File: src/rtl/bus_dma_master.sv
// Bus DMA master: copies LEN bytes from SRC to DST over the shared 8-bit bus.
// Latency: 1 (REQ) + 3 per byte + 1 (DONE) cycles after START, with continuous grant.
// Backpressure: RD and WR hold their address/data until M_grant=1. M_req is held for the whole burst.
// Ports: clk/reset; S_* slave register port (SRC, DST, LEN, CTRL, STATUS);
//        M_* master bus port (req/grant, address, wr, dout, din); interrupt = DONE & INT_EN.
// Optional: define DMA_ABORT_EN for CTRL bit7 ABORT and STATUS bit2 ABORTED.
module bus_dma_master #(
  parameter int ADDR_W = 8,
  parameter int DATA_W = 8,
  parameter int LEN_W  = 8
) (
  input  logic              clk,
  input  logic              reset,
  input  logic              S_sel,
  input  logic [ADDR_W-1:0] S_address,
  input  logic              S_wr,
  input  logic [DATA_W-1:0] S_din,
  output logic [DATA_W-1:0] S_dout,
  output logic              M_req,
  input  logic              M_grant,
  output logic [ADDR_W-1:0] M_address,
  output logic              M_wr,
  output logic [DATA_W-1:0] M_dout,
  input  logic [DATA_W-1:0] M_din,
  output logic              interrupt
);

  typedef enum logic [2:0] {
    ST_IDLE, ST_REQ, ST_RD, ST_RDW, ST_WR, ST_DONE
  } state_t;

  state_t state, state_nx;

  logic [ADDR_W-1:0] src_reg, dst_reg, cur_src, cur_dst, addr_hold;
  logic [LEN_W-1:0]  len_reg, remain;
  logic [DATA_W-1:0] data_reg, dout_hold;
  logic              int_en, src_inc, dst_inc, done;
  logic              aborted, abort_req, abort_stop;

  logic [2:0] reg_idx;
  logic       reg_wr, busy, cfg_wr, sts_wr, start;
  logic       unused_addr;

  assign reg_idx     = S_address[2:0];
  assign unused_addr = ^S_address;
  assign reg_wr      = S_sel & S_wr;
  assign busy        = (state != ST_IDLE);
  // Configuration is frozen for the duration of a burst; STATUS W1C is not.
  assign cfg_wr      = reg_wr & ~busy;
  assign sts_wr      = reg_wr & (reg_idx == 3'd4);
  assign start       = cfg_wr & (reg_idx == 3'd3) & S_din[0];
  assign interrupt   = done & int_en;

`ifdef DMA_ABORT_EN
  logic abort_pend, abort_exit;
  assign abort_req  = reg_wr & busy & (reg_idx == 3'd3) & S_din[7];
  // An abort seen in RDW/WR must survive until the pending write is granted.
  assign abort_stop = abort_req | abort_pend;
  // Leaving a busy state for IDLE without passing through DONE means abort.
  assign abort_exit = busy & (state != ST_DONE) & (state_nx == ST_IDLE);

  always_ff @(posedge clk or posedge reset) begin
    if (reset) begin
      abort_pend <= 1'b0;
      aborted    <= 1'b0;
    end else begin
      abort_pend <= (abort_pend | abort_req) & (state_nx != ST_IDLE);
      if (abort_exit)
        aborted <= 1'b1;
      else if (start | (sts_wr & S_din[2]))
        aborted <= 1'b0;
    end
  end
`else
  assign abort_req  = 1'b0;
  assign abort_stop = 1'b0;
  assign aborted    = 1'b0;
`endif

  always_ff @(posedge clk or posedge reset) begin
    if (reset) state <= ST_IDLE;
    else       state <= state_nx;
  end

  always_comb begin
    state_nx  = state;
    M_req     = 1'b0;
    M_wr      = 1'b0;
    M_address = addr_hold;
    M_dout    = dout_hold;
    case (state)
      ST_IDLE: if (start && len_reg != '0) state_nx = ST_REQ;
      ST_REQ: begin
        M_req = 1'b1;
        if (abort_req)    state_nx = ST_IDLE;
        else if (M_grant) state_nx = ST_RD;
      end
      ST_RD: begin
        M_req     = 1'b1;
        M_address = cur_src;
        if (abort_req)    state_nx = ST_IDLE;
        else if (M_grant) state_nx = ST_RDW;
      end
      ST_RDW: begin
        M_req    = 1'b1;
        state_nx = ST_WR;
      end
      ST_WR: begin
        M_req     = 1'b1;
        M_wr      = 1'b1;
        M_address = cur_dst;
        M_dout    = data_reg;
        if (M_grant) begin
          if (abort_stop)                 state_nx = ST_IDLE;
          else if (remain == LEN_W'(1))   state_nx = ST_DONE;
          else                            state_nx = ST_RD;
        end
      end
      ST_DONE: state_nx = ST_IDLE;
      default: state_nx = ST_IDLE;
    endcase
  end

  always_ff @(posedge clk or posedge reset) begin
    if (reset) begin
      src_reg   <= '0;
      dst_reg   <= '0;
      len_reg   <= '0;
      int_en    <= 1'b0;
      src_inc   <= 1'b0;
      dst_inc   <= 1'b0;
      done      <= 1'b0;
      cur_src   <= '0;
      cur_dst   <= '0;
      remain    <= '0;
      data_reg  <= '0;
      addr_hold <= '0;
      dout_hold <= '0;
    end else begin
      if (cfg_wr) begin
        case (reg_idx)
          3'd0: src_reg <= ADDR_W'(S_din);
          3'd1: dst_reg <= ADDR_W'(S_din);
          3'd2: len_reg <= LEN_W'(S_din);
          3'd3: {dst_inc, src_inc, int_en} <= S_din[3:1];
          default: ;
        endcase
      end
      // Later assignments win: a DONE set beats a same-cycle W1C.
      if (sts_wr && S_din[1]) done <= 1'b0;
      if (start)              done <= (len_reg == '0);
      if (state == ST_DONE)   done <= 1'b1;

      if (state == ST_IDLE && start) begin
        cur_src <= src_reg;
        cur_dst <= dst_reg;
        remain  <= len_reg;
      end
      // The slave answers one cycle after the address cycle, so RDW always captures.
      if (state == ST_RDW) data_reg <= M_din;
      if (state == ST_RD)  addr_hold <= cur_src;
      if (state == ST_WR) begin
        addr_hold <= cur_dst;
        dout_hold <= data_reg;
        if (M_grant) begin
          remain  <= remain - LEN_W'(1);
          cur_src <= cur_src + ADDR_W'(src_inc);
          cur_dst <= cur_dst + ADDR_W'(dst_inc);
        end
      end
    end
  end

  always_comb begin
    S_dout = '0;
    if (S_sel) begin
      case (reg_idx)
        3'd0: S_dout = DATA_W'(src_reg);
        3'd1: S_dout = DATA_W'(dst_reg);
        3'd2: S_dout = DATA_W'(len_reg);
        3'd3: S_dout = DATA_W'({dst_inc, src_inc, int_en, 1'b0});
        3'd4: S_dout = DATA_W'({aborted, done, busy});
        default: S_dout = '0;
      endcase
    end
  end

endmodule

File: config.mk
export PLATFORM = ihp-sg13g2
export DESIGN_NAME = bus_dma_master
export DESIGN_NICKNAME = d
export VERILOG_FILES = /design/src/rtl/bus_dma_master.sv
export SDC_FILE = /design/constraint.sdc
export NUM_CORES = 1
export LEC_CHECK = 0
export ABC_AREA = 0
export BUFFER_PORTS_ARGS = -buffer_cell sg13g2_buf_4
export CAP_MARGIN = 10
export CORE_MARGIN = 22
export CORE_UTILIZATION = 45
export DETAILED_ROUTE_END_ITERATION = 10
export HOLD_SLACK_MARGIN = 0.05
export PLACE_DENSITY = 0.65
export RECOVER_POWER = 50
export SLEW_MARGIN = 20
export SYNTH_ARGS = -nofsm -noshare
export SYNTH_HDL_FRONTEND = slang
export SYNTH_SLANG_ARGS = --single-unit
File: constraint.sdc
create_clock -name clk -period 4 [get_ports clk]
set_clock_uncertainty 0.2 [all_clocks]
set_input_delay 0.2 -clock clk [delete_from_list [all_inputs] [get_ports clk]]
set_output_delay 0.2 -clock clk [all_outputs]
set_load 0.03 [all_outputs]
; Word level (Yosys, flattened, before mapping)
; Index checks and enable logic that the tools add are counted.
[classes]
n_reduce_logical = 16
n_eq_ne = 14
muxes = 26
bitwise_logic = 7
addsub = 3
[ops]
columns = operator, n
row1 = 8-bit 2-to-1 mux, 13
row2 = 8-bit one-hot mux with 5 select lines, 1
row3 = 8-bit by 1-bit adder with 8-bit output, 2
row4 = 8-bit one-hot mux with 2 select lines, 1
row5 = 3-bit 2-to-1 mux, 5
row6 = 3-bit one-hot mux with 5 select lines, 1
row7 = 3-bit by 2-bit equality test with 1-bit output (second input constant), 4
row8 = 3-bit equality test (second input constant), 3
row9 = 8-bit by 1-bit equality test with 1-bit output (second input constant), 1
row10 = 8-bit logical NOT, 1
row11 = 2-bit != test (second input constant), 4
row12 = 2-bit AND reduction, 4
row13 = 8-bit nonzero test, 1
row14 = 8-bit by 1-bit subtractor with 8-bit output (second input constant), 1
row15 = 1-bit AND, 6
row16 = 3-bit by 1-bit equality test with 1-bit output (second input constant), 2
row17 = 3-bit logical NOT, 2
row18 = 3-bit nonzero test, 2
row19 = 1-bit 2-to-1 mux, 5
row20 = 4-bit AND reduction, 1
row21 = 4-bit OR reduction, 1
row22 = 1-bit logical AND, 3
row23 = 2-bit nonzero test, 1
row24 = 1-bit NOT, 1
[word_totals]
in_bits = 29
output_inout_bits = 27
wordCells = 80
register_bits = 79

; Depth between registers and ports, before layout
; Gate-level depths: netlist of the first run.
[depth]
ltp_word = 9
ltp_mapped = 7
ltp_nobuf = 4

; Worst setup path before layout of the first run
; Ideal clock, no wire load.
[synth_timing]
kind = flip-flop to output port
start = reg state[0]
end = out M_address[5]
t_arrival_ns = 0.915
path_buffers = 2
path_slack_ns = 2.685
stages_incl_launch_ff = 6
required_time_ns = 3.600
path_cell_list = dfrbpq_1 -> buf_8 -> nor2_1 -> buf_1 -> a22oi_1 -> o21ai_1
[synth_between]
elab_chain_len = 2
word_cells_on_any_way = 3
classes_between = 2 x eq/ne / 1 x mux
[synth_lines]
columns = element, line
row1 = start: declaration, 32  ; state_t state, state_nx;
row2 = start signal: assignment, 82  ; else state <= state_nx;
row3 = 3-bit equality test / 3-bit by 2-bit equality test with 1-bit output (equally long branches), 91  ; case (state)
row4 = 8-bit one-hot mux with 2 select lines *, 91
row5 = end: declaration, 21  ; output logic [ADDR_W-1:0] M_address,
; Mark *: on every way between the ends. The rest lies on a longest branch, timed or not.

; Worst setup path after layout of the first run
[layout_timing]
start = reg state[1]
end = out M_dout[4]
[layout_between]
elab_chain_len = 2
[layout_lines]
columns = element, line
row1 = 3-bit equality test, 91
row2 = 8-bit 2-to-1 mux, 91
row3 = end: declaration, 23  ; output logic [DATA_W-1:0] M_dout,
; No other way between the ends.

==> results.md, run 1 <==
- Status: finished with violations
- Failing checks: fanout limit
- CTS tree: built
- Number of synthesized register bits: 79
- First-pass DRT Iterations: 4
- Core ar.: 16960 sq um
- Critical path fanouts, max: 8
- Fmax: 0.4546 GHz
- Max H-tree Level: 4
- Max-fanout violation count: 1
- Syn_nets: 454
- Area after DPL: 8493 sq um
- Initial drt markers: 188
- Reg clk slew, reported paths: 0.03 ns
- Routing usage on Metal2: 0.1689
- I/O pin count: 56
- Gr busiest metal: Metal2
- Hold slack: 0.1199 ns
- Well-Tap Cells: 0
- CP Cell Sequence: buf_1, nor2_1, nand2_1, buf_1, mux2_1, buf_4
- WS Path Type: reg -> out
- Share of cells above drive strength 1: 0.1440
- Clock latency on the worst-skew pair: 0.34 ns
- # rows: 34
- Via density: 6.804
- Critical path arrival: 1.80 ns
- Syn avg cell area: 18.49 sq um
- Metal4 usage: 0
- Synthesized cell area: 7858 sq um
- Final wirelength: 15.51 mm
- DR vias: 3545
- VDD IR max: 3848 uV
- Global-route wire length before repair: 24.09 mm
- RSZ-0062 raised after global routing: false
- Crit share post-route: 0.5499
- Synth Instances: 425
- Worst Path Buf+Inv: 3
- Most frequent cells in the layout: dfrbpq_1 (79), mux2_1 (57), buf_4 (47)
- DR DRC count: 0
- NumNets Final: 551
- Initial Utilization: 0.4632
- Syn-to-layout area delta: 17.06%
- Yosys warns: 1
- Fin. Hold Viols: 0
- Cell mode on critical path: buf_1
- DP HPWL: 12.10 mm
- Die ar.: 31030 sq um
- Tmin final: 2.200 ns
- CTS Sinks: 79
- Leak Pwr: 0.5480 uW
- Max-Cap Viols: 0
- Crit path capture type: output pin
- Most common cell after layout, fill and taps aside: dfrbpq_1
- Global route overflow: 0
- Worst slew pin tran: 0.5262 ns
- Antenna Violating Nets Remaining: 0
- WP data required: 3.60 ns
- All-Layer GR Usage: 0.06879
- GPL Wtd Cong: 0.5038
- Final Util: 0.5422
- Seq/Total Area, Yosys: 0.4926
- Routing usage on Metal3: 0.1127
- Final instance area: 9199 sq um
- Synth unique cells: 33
- CP peak stage delay: 0.33 ns
- Finish-stage setup viols: 0
- Drt wl/cell: 29.78 um
- Number of global-route vias before repair: 3596
- Worst Hold Class: reg -> reg
- Inserted Clock Buffers: 17
- Max Buffers Root-to-Sink: 2
- Largest net degree at the start of global routing: 17
- Top delay family on crit path: simple AND/OR/NAND/NOR gates
- Pwr dens: 361.6 nW/um^2
- Total setup buffers inserted after CTS: 0
- Die X: 176.1 um
- Number of max-slew violations in the final report: 0
- Startpoint types: flip-flop
- Die Height: 176.1 um
- Critical-path top delay cell: nand2_1
- Initial antenna violation count: 0
- CTS root buf: buf_4
- Setup TNS: 0 ns
- IO buf count: 50
- Antenna fix cells: 0
- Slew margin rel.: 0.7902
[path summary, 6_finish.rpt]
kind	startpoint	to	depth (start not counted)	slack, ns
min	data_reg[5]	data_reg[5]	1	0.12
min in group asynchronous	reset	len_reg[4]	3	0.45
min reg2reg	data_reg[5]	data_reg[5]	1	0.12
max in group asynchronous	reset	addr_hold[2]	7	2.27
max	state[1]	M_dout[4]	6	1.80
max reg2reg	state[1]	remain[2]	7	1.98
[cells by family after synthesis]
family,share of synthesized area
and+or+nand+nor,0.2221
DFF,0.4926
AOI/OAI and AO/OA,0.08093
muxes,0.1413
buffers and inverters,0.06119
xor gates and xnor gates,0.001847
[synth_stat cells, drive strengths merged]
master | number | share of area
dfrbpq | 79 | 0.49
mux2 | 57 | 0.13
nor3 | 34 | 0.040
buf | 31 | 0.047
nor2 | 26 | 0.024
a22oi | 25 | 0.035
o21ai | 25 | 0.029
inv | 21 | 0.015
and2 | 17 | 0.020
nor4 | 17 | 0.036
nand2 | 16 | 0.015
nand3 | 15 | 0.017
nor2b | 13 | 0.015
and3 | 11 | 0.018
a221oi | 7 | 0.013
nand2b | 6 | 0.0083
and4 | 5 | 0.0092
nand4 | 5 | 0.0069
a21oi | 4 | 0.0046
mux4 | 2 | 0.0097
nand3b | 2 | 0.0032
or2 | 2 | 0.0023
or3 | 2 | 0.0032
or4 | 2 | 0.0037
xnor2 | 1 | 0.0018
[metal layers]
layer	part of all wire	wire, um
Metal5	0	0
Metal3	0.46	7119
Metal2	0.51	7977
Metal4	0.027	416
[report_power, final]
part / switching (uW) / internal (uW) / total (uW)
clock: 203 / 302 / 505
combinational: 514 / 492 / 1010
sequential: 227 / 1590 / 1820
[final cells by class]
type / instances / area (sq um)
fillers: 915 / 7766
flip-flops and latches: 79 / 3870
multi-input cells: 294 / 3495
repair buffers: 109 / 1323
clock buffers: 17 / 391.9
inverters: 21 / 114.3
clock inverters: 1 / 5.443
[metrics by stage]
stage	setup slack, ns	power [uW]	instances
3_5_place_dp	2.146	2830	482
5_1_grt	1.620	3490	521
4_1_cts	1.777	3354	521
6_report	1.800	3327	521
3_3_place_gp	2.159	2802	482
2_1_floorplan	2.021	2460	425
[timing repair]
action,in CTS,in global routing
hold endpoints to repair,44,0
hold buffers,21,0
resized for setup,0,0
Power figures use the tool's default switching activity.
==> run 2, diff against run 1 <==
==> constraint.sdc (replaced) <==
create_clock -name clk -period 2.1 [get_ports clk]
set_clock_uncertainty 0.2 [all_clocks]
set_input_delay 0.105 -clock clk [delete_from_list [all_inputs] [get_ports clk]]
set_output_delay 0.105 -clock clk [all_outputs]
set_load 0.03 [all_outputs]
==> run 2 against run 1 <==
  * The flow still finishes with violations (fanout limit)
  * Combinational power up 92%
  * Count of clock-buffer cells in the layout unchanged
  * Die area did not move
  * Sequential share of layout area is 0.48 points lower
  * Wire length grew 3.3%
  * Critical endpoint is now M_address[6]
==> results.md, run 2 (synthesis results as in run 1) <==
- CP peak stage delay: 0.26 ns (was 0.33 ns)
- Critical path fanouts, max: 7 (was 8)
- Antenna Violating Nets Remaining: 0 (unchanged)
- Worst slew pin tran: 0.3837 ns (was 0.5262 ns)
- Syn-to-layout area delta: 18.43% (was 17.06%)
- Routing usage on Metal3: 0.1175 (was 0.1127)
- Global-route wire length before repair: 25.39 mm (was 24.09 mm)
- Pwr dens: 684.7 nW/um^2 (was 361.6 nW/um^2)
- Well-Tap Cells: 0 (unchanged)
- Area after DPL: 8526 sq um (was 8493 sq um)
- Status: finished with violations (unchanged)
- Crit share post-route: 0.9077
- Initial antenna violation count: 0 (unchanged)
- Startpoint types: flip-flop (unchanged)
- Cell mode on critical path: buf_1 (unchanged)
- Most common cell after layout, fill and taps aside: dfrbpq_1 (unchanged)
- Initial Utilization: 0.4632 (unchanged)
- Antenna fix cells: 0 (unchanged)
- Initial drt markers: 238 (was 188)
- GPL Wtd Cong: 0.5028 (was 0.5038)
- Leak Pwr: 0.5384 uW (was 0.5480 uW)
- Failing checks: fanout limit (unchanged)
- RSZ-0062 raised after global routing: false (unchanged)
- Final instance area: 9306 sq um (was 9199 sq um)
- Largest net degree at the start of global routing: 17 (unchanged)
- Global route overflow: 0 (unchanged)
- Max Buffers Root-to-Sink: 2 (unchanged)
- Fmax: 0.5246 GHz
- Worst Hold Class: reg -> reg (unchanged)
- Worst hold stages: 2 (was 1)
- Max-fanout violation count: 1 (unchanged)
- Number of max-slew violations in the final report: 0 (unchanged)
- Slew margin rel.: 0.8470 (was 0.7902)
- Setup TNS: 0 ns (unchanged)
- VDD IR max: 7761 uV (was 3848 uV)
- CTS tree: built (unchanged)
- Total setup buffers inserted after CTS: 0 (unchanged)
- CTS root buf: buf_4 (unchanged)
- Finish-stage setup viols: 0 (unchanged)
- Tmin final: 1.906 ns
- # rows: 34 (unchanged)
- Metal4 usage: 0.0001465 (was 0)
- Share of cells above drive strength 1: 0.1474 (was 0.1440)
- Final Power: 6372 uW (was 3327 uW)
- Drt wl/cell: 30.30 um (was 29.78 um)
- All-Layer GR Usage: 0.07191 (was 0.06879)
- Die X: 176.1 um (unchanged)
- Reg clk slew, reported paths: 0.03 ns (about the same)
- WS Path Type: reg -> out (unchanged)
- Gr busiest metal: Metal2 (unchanged)
- NumNets Final: 559 (was 551)
- Critical path arrival: 1.60 ns (was 1.80 ns)
- Crit path capture type: output pin (unchanged)
- Core ar.: 16960 sq um (unchanged)
- I/O pin count: 56 (unchanged)
- Routing usage on Metal2: 0.1768 (was 0.1689)
- CP Cell Sequence: buf_1, buf_1, inv_1, nor3_1, a22oi_1, o21ai_1, buf_4 (was buf_1, nor2_1, nand2_1, buf_1, mux2_1, buf_4)
- Inserted Clock Buffers: 17 (unchanged)
- DP HPWL: 12.50 mm (was 12.10 mm)
- Critical-path top delay cell: dfrbpq_1 (was nand2_1)
- Clock latency on the worst-skew pair: 0.33 ns (was 0.34 ns)
- Max-Cap Viols: 0 (unchanged)
- First-pass DRT Iterations: 4 (unchanged)
- CTS Sinks: 79 (unchanged)
- WP data required: 1.79 ns (was 3.60 ns)
- DR vias: 3584 (was 3545)
- Max H-tree Level: 4 (unchanged)
- Via density: 6.775 (was 6.804)
- IO buf count: 50 (unchanged)
- Most frequent cells in the layout: dfrbpq_1 (79), mux2_1 (57), buf_4 (49) (was dfrbpq_1 (79), mux2_1 (57), buf_4 (47))
- Die Height: 176.1 um (unchanged)
- DR DRC count: 0 (unchanged)
- Die ar.: 31030 sq um (unchanged)
- R2R depth: 7 (unchanged)
- Fill count: 933 (was 915)
- Number of global-route vias before repair: 3707 (was 3596)
- Fin. Hold Viols: 0 (unchanged)
- Final wirelength: 16.03 mm (was 15.51 mm)
run 2: changes by cell type in the layout (fill, tap and decap cells not counted), sizes merged:
cell and change:
buf +4, dlygate4sd3 +4
run 2: repair_timing:
| item | CTS | global route |
|---|---|---|
| gates resized for setup | 0 | 1 |
| endpoints found under the setup margin | 0 | 6 |
| hold buffers | 25 | 0 |
| endpoints found under the hold margin | 57 | 0 |
run 2: worst paths after layout:
kind / start / slack [ns] / to
max: state[1] / 0.19 / M_address[6]
min: remain[7] / 0.11 / remain[7]
max reg2reg: state[2] / 0.37 / cur_src[4]
min reg2reg: remain[7] / 0.11 / remain[7]
max in group asynchronous: reset / 0.67 / dst_reg[7]
min in group asynchronous: reset / 0.43 / remain[1]
run 2: critical path, delay by kind of cell (launching register included):
kind / cells / cell delay (ns)
buffers and inverters: 4 / 0.60
DFF: 1 / 0.26
and+or+nand+nor: 1 / 0.20
AOI/OAI and AO/OA: 2 / 0.20
run 2: report_power, final:
part           total [uW]  switching (uW)  internal [uW]
combinational        1940             984            957
clock                 963             388            575
sequential           3470             443           3020
run 2: layout make-up:
| cell class | count | area (sq um) | share of cell area |
|---|---|---|---|
| repair buffers | 117 | 1433 | 0.1540 |
| clock inverters | 1 | 5.443 | 0.0005849 |
| flip-flops and latches | 79 | 3870 | 0.4159 |
| clock buffers | 17 | 391.9 | 0.04211 |
| inverters | 21 | 114.3 | 0.01228 |
| multi-input cells | 294 | 3491 | 0.3751 |
run 2: metal layers:
metal | wire, um | vias up
Metal1 | - | 1817
Metal2 | 8267 | 1681
Metal3 | 7289 | 86
Metal4 | 471 | 0
Metal5 | 0 | -
run 2: stage by stage:
| stage | utilization | cells | hold slack (ns) | setup slack [ns] |
|---|---|---|---|---|
| after floorplan | - | 425 | 0.0005667 | 0.2159 |
| after global placement | 0.5026 | 486 | 0.09618 | 0.4643 |
| after detailed placement | 0.5026 | 486 | 0.09866 | 0.4430 |
| after CTS | 0.5501 | 529 | 0.1073 | 0.09914 |
| after global routing | 0.5486 | 529 | 0.1063 | 0.07215 |
| final | 0.5486 | 529 | 0.1115 | 0.1938 |
==> run 3, diff against run 2 <==
--- a/config.mk
+++ b/config.mk
@@ -6,7 +6,7 @@
 export NUM_CORES = 1
 export LEC_CHECK = 0
 export ABC_AREA = 0
-export BUFFER_PORTS_ARGS = -buffer_cell sg13g2_buf_4
+export BUFFER_PORTS_ARGS = -buffer_cell sg13g2_buf_1
 export CAP_MARGIN = 10
 export CORE_MARGIN = 22
 export CORE_UTILIZATION = 45
==> run 3 against run 2 <==
  * The run still ends with fanout limit unresolved
  * Count of clock-buffer cells in the layout unchanged
  * Utilization decreased by 2.3 points
  * Non-clock buffer count decreased by 4
  * Worst hold slack got worse by 0.058 ns
  * Wire length decreased by 2.2%
  * Global-route usage decreased by 0.26 points
  * Flip-flop and latch count unchanged
  * Fmax increased by 3.4%
  * Highest routed layer unchanged
  * Final cell count decreased by 0.76%
==> results.md, run 3 (synthesis results as in run 1) <==
- Hold slack: 0.05377 ns (was 0.1115 ns)
- Number of max-slew violations in the final report: 0 (unchanged)
- GPL Wtd Cong: 0.5055 (was 0.5028)
- Final Power: 6166 uW (was 6372 uW)
- Drt wl/cell: 29.86 um (was 30.30 um)
- Final instance area: 8918 sq um (was 9306 sq um)
- Non-filler cells, final: 525 (was 529)
- IO buf count: 50 (unchanged)
- WS Path Type: reg -> out (unchanged)
- Status: finished with violations (unchanged)
- Number of global-route vias before repair: 3604 (was 3707)
- Die Height: 176.1 um (unchanged)
- Slew margin rel.: 0.8734 (was 0.8470)
- Die ar.: 31030 sq um (unchanged)
- Crit share post-route: 0.8779 (was 0.9077)
- Max Buffers Root-to-Sink: 2 (unchanged)
- DP HPWL: 12.37 mm (was 12.50 mm)
- Initial drt markers: 166 (was 238)
- Global route overflow: 0 (unchanged)
- Share of cells above drive strength 1: 0.06095 (was 0.1474)
- Dpl cells: 484 (was 486)
- Most frequent cells in the layout: buf_1 (89), dfrbpq_1 (79), mux2_1 (57) (was dfrbpq_1 (79), mux2_1 (57), buf_4 (49))
- Fmax: 0.5424 GHz (was 0.5246 GHz)
- Area after DPL: 8147 sq um (was 8526 sq um)
- Antenna fix cells: 0 (unchanged)
- Setup TNS: 0 ns (unchanged)
- Most common cell after layout, fill and taps aside: buf_1 (was dfrbpq_1)
- Well-Tap Cells: 0 (unchanged)
- Critical path fanouts, max: 6 (was 7)
- Pwr dens: 691.5 nW/um^2 (was 684.7 nW/um^2)
- Finish-stage setup viols: 0 (unchanged)
- # rows: 34 (unchanged)
- Antenna Violating Nets Remaining: 0 (unchanged)
- Fill count: 936 (was 933)
- Largest net degree at the start of global routing: 17 (unchanged)
- Startpoint types: flip-flop (unchanged)
- Critical path arrival: 1.54 ns (was 1.60 ns)
- DR DRC count: 0 (unchanged)
- Global-route wire length before repair: 24.45 mm (was 25.39 mm)
- Reg clk slew, reported paths: 0.03 ns (about the same)
- Final wirelength: 15.67 mm (was 16.03 mm)
- First-pass DRT Iterations: 4 (unchanged)
- Max-fanout violation count: 1 (unchanged)
- Fin. Hold Viols: 0 (unchanged)
- Worst Hold Class: in -> reg (was reg -> reg)
- Die X: 176.1 um (unchanged)
- Worst slew pin tran: 0.3175 ns (was 0.3837 ns)
- Clock latency on the worst-skew pair: 0.33 ns (about the same)
- RSZ-0062 raised after global routing: false (unchanged)
- Failing checks: fanout limit (unchanged)
- Initial Utilization: 0.4632 (unchanged)
- CTS root buf: buf_4 (unchanged)
- DR vias: 3524 (was 3584)
- NumNets Final: 555 (was 559)
- Max-Cap Viols: 0 (unchanged)
- Initial antenna violation count: 0 (unchanged)
- Inserted Clock Buffers: 17 (unchanged)
- Total setup buffers inserted after CTS: 0 (unchanged)
- CTS Sinks: 79 (unchanged)
- Core ar.: 16960 sq um (unchanged)
- CTS tree: built (unchanged)
- All-Layer GR Usage: 0.06926 (was 0.07191)
- WP data required: 1.79 ns (about the same)
- Leak Pwr: 0.5554 uW (was 0.5384 uW)
- VDD IR max: 9040 uV (was 7761 uV)
- Via density: 6.712 (was 6.775)
- Max H-tree Level: 4 (unchanged)
- Tmin final: 1.844 ns (was 1.906 ns)
- I/O pin count: 56 (unchanged)
- Syn-to-layout area delta: 13.48% (was 18.43%)
- Crit path capture type: output pin (unchanged)
==> run 3: what timing repair did <==
action / CTS / global route
endpoints found under the hold margin: 49 / 0
hold buffers: 23 / 0
setup endpoints to repair: 0 / 1
gates resized for setup: 0 / 1
==> run 3: routing by layer <==
metal,vias up,share of wire,wire [um],global-route usage
Metal5,-,0,0,0
Metal4,0,0.039,609,0.0007324
Metal3,89,0.46,7150,0.1111
Metal2,1629,0.50,7913,0.1724
Metal1,1806,-,-,-
==> run 3: path summary, 6_finish.rpt <==
check,cells after the start,from,endpoint,slack [ns]
setup reg to reg,7,state[1],done,0.37
max in group asynchronous,5,reset,state[0],0.85
hold reg to reg,2,remain[7],remain[7],0.11
setup / recovery,5,state[1],M_dout[7],0.26
hold / removal,4,S_address[0],int_en,0.05
min in group asynchronous,3,reset,dout_hold[3],0.32
==> run 3: per-stage QoR <==
step	utilization	setup slack, ns
after floorplan	-	0.2159
after global placement	0.4802	0.5013
after detailed placement	0.4802	0.4839
after CTS	0.5258	0.1374
after global routing	0.5257	0.08651
final	0.5257	0.2565
==> run 3: final cells by class <==
type	instances	area (sq um)	share of cell area
clock buffer	17	391.9	0.04395
clock inverter	1	5.443	0.0006104
inverter	21	114.3	0.01282
multi-input combinational	294	3505	0.3931
sequential	79	3870	0.4340
timing repair buffer	113	1031	0.1156
==> run 3: worst max-delay path, stage by stage (launching register included) <==
cell      delay, ns
dfrbpq_1       0.21
nor2_1         0.25
nand2_2        0.21
buf_1          0.18
mux2_1         0.18
buf_1          0.17
==> run 3: report_power, final <==
part / internal, uW / switching [uW]
clock: 575 / 386
sequential: 3020 / 430
combinational: 773 / 978
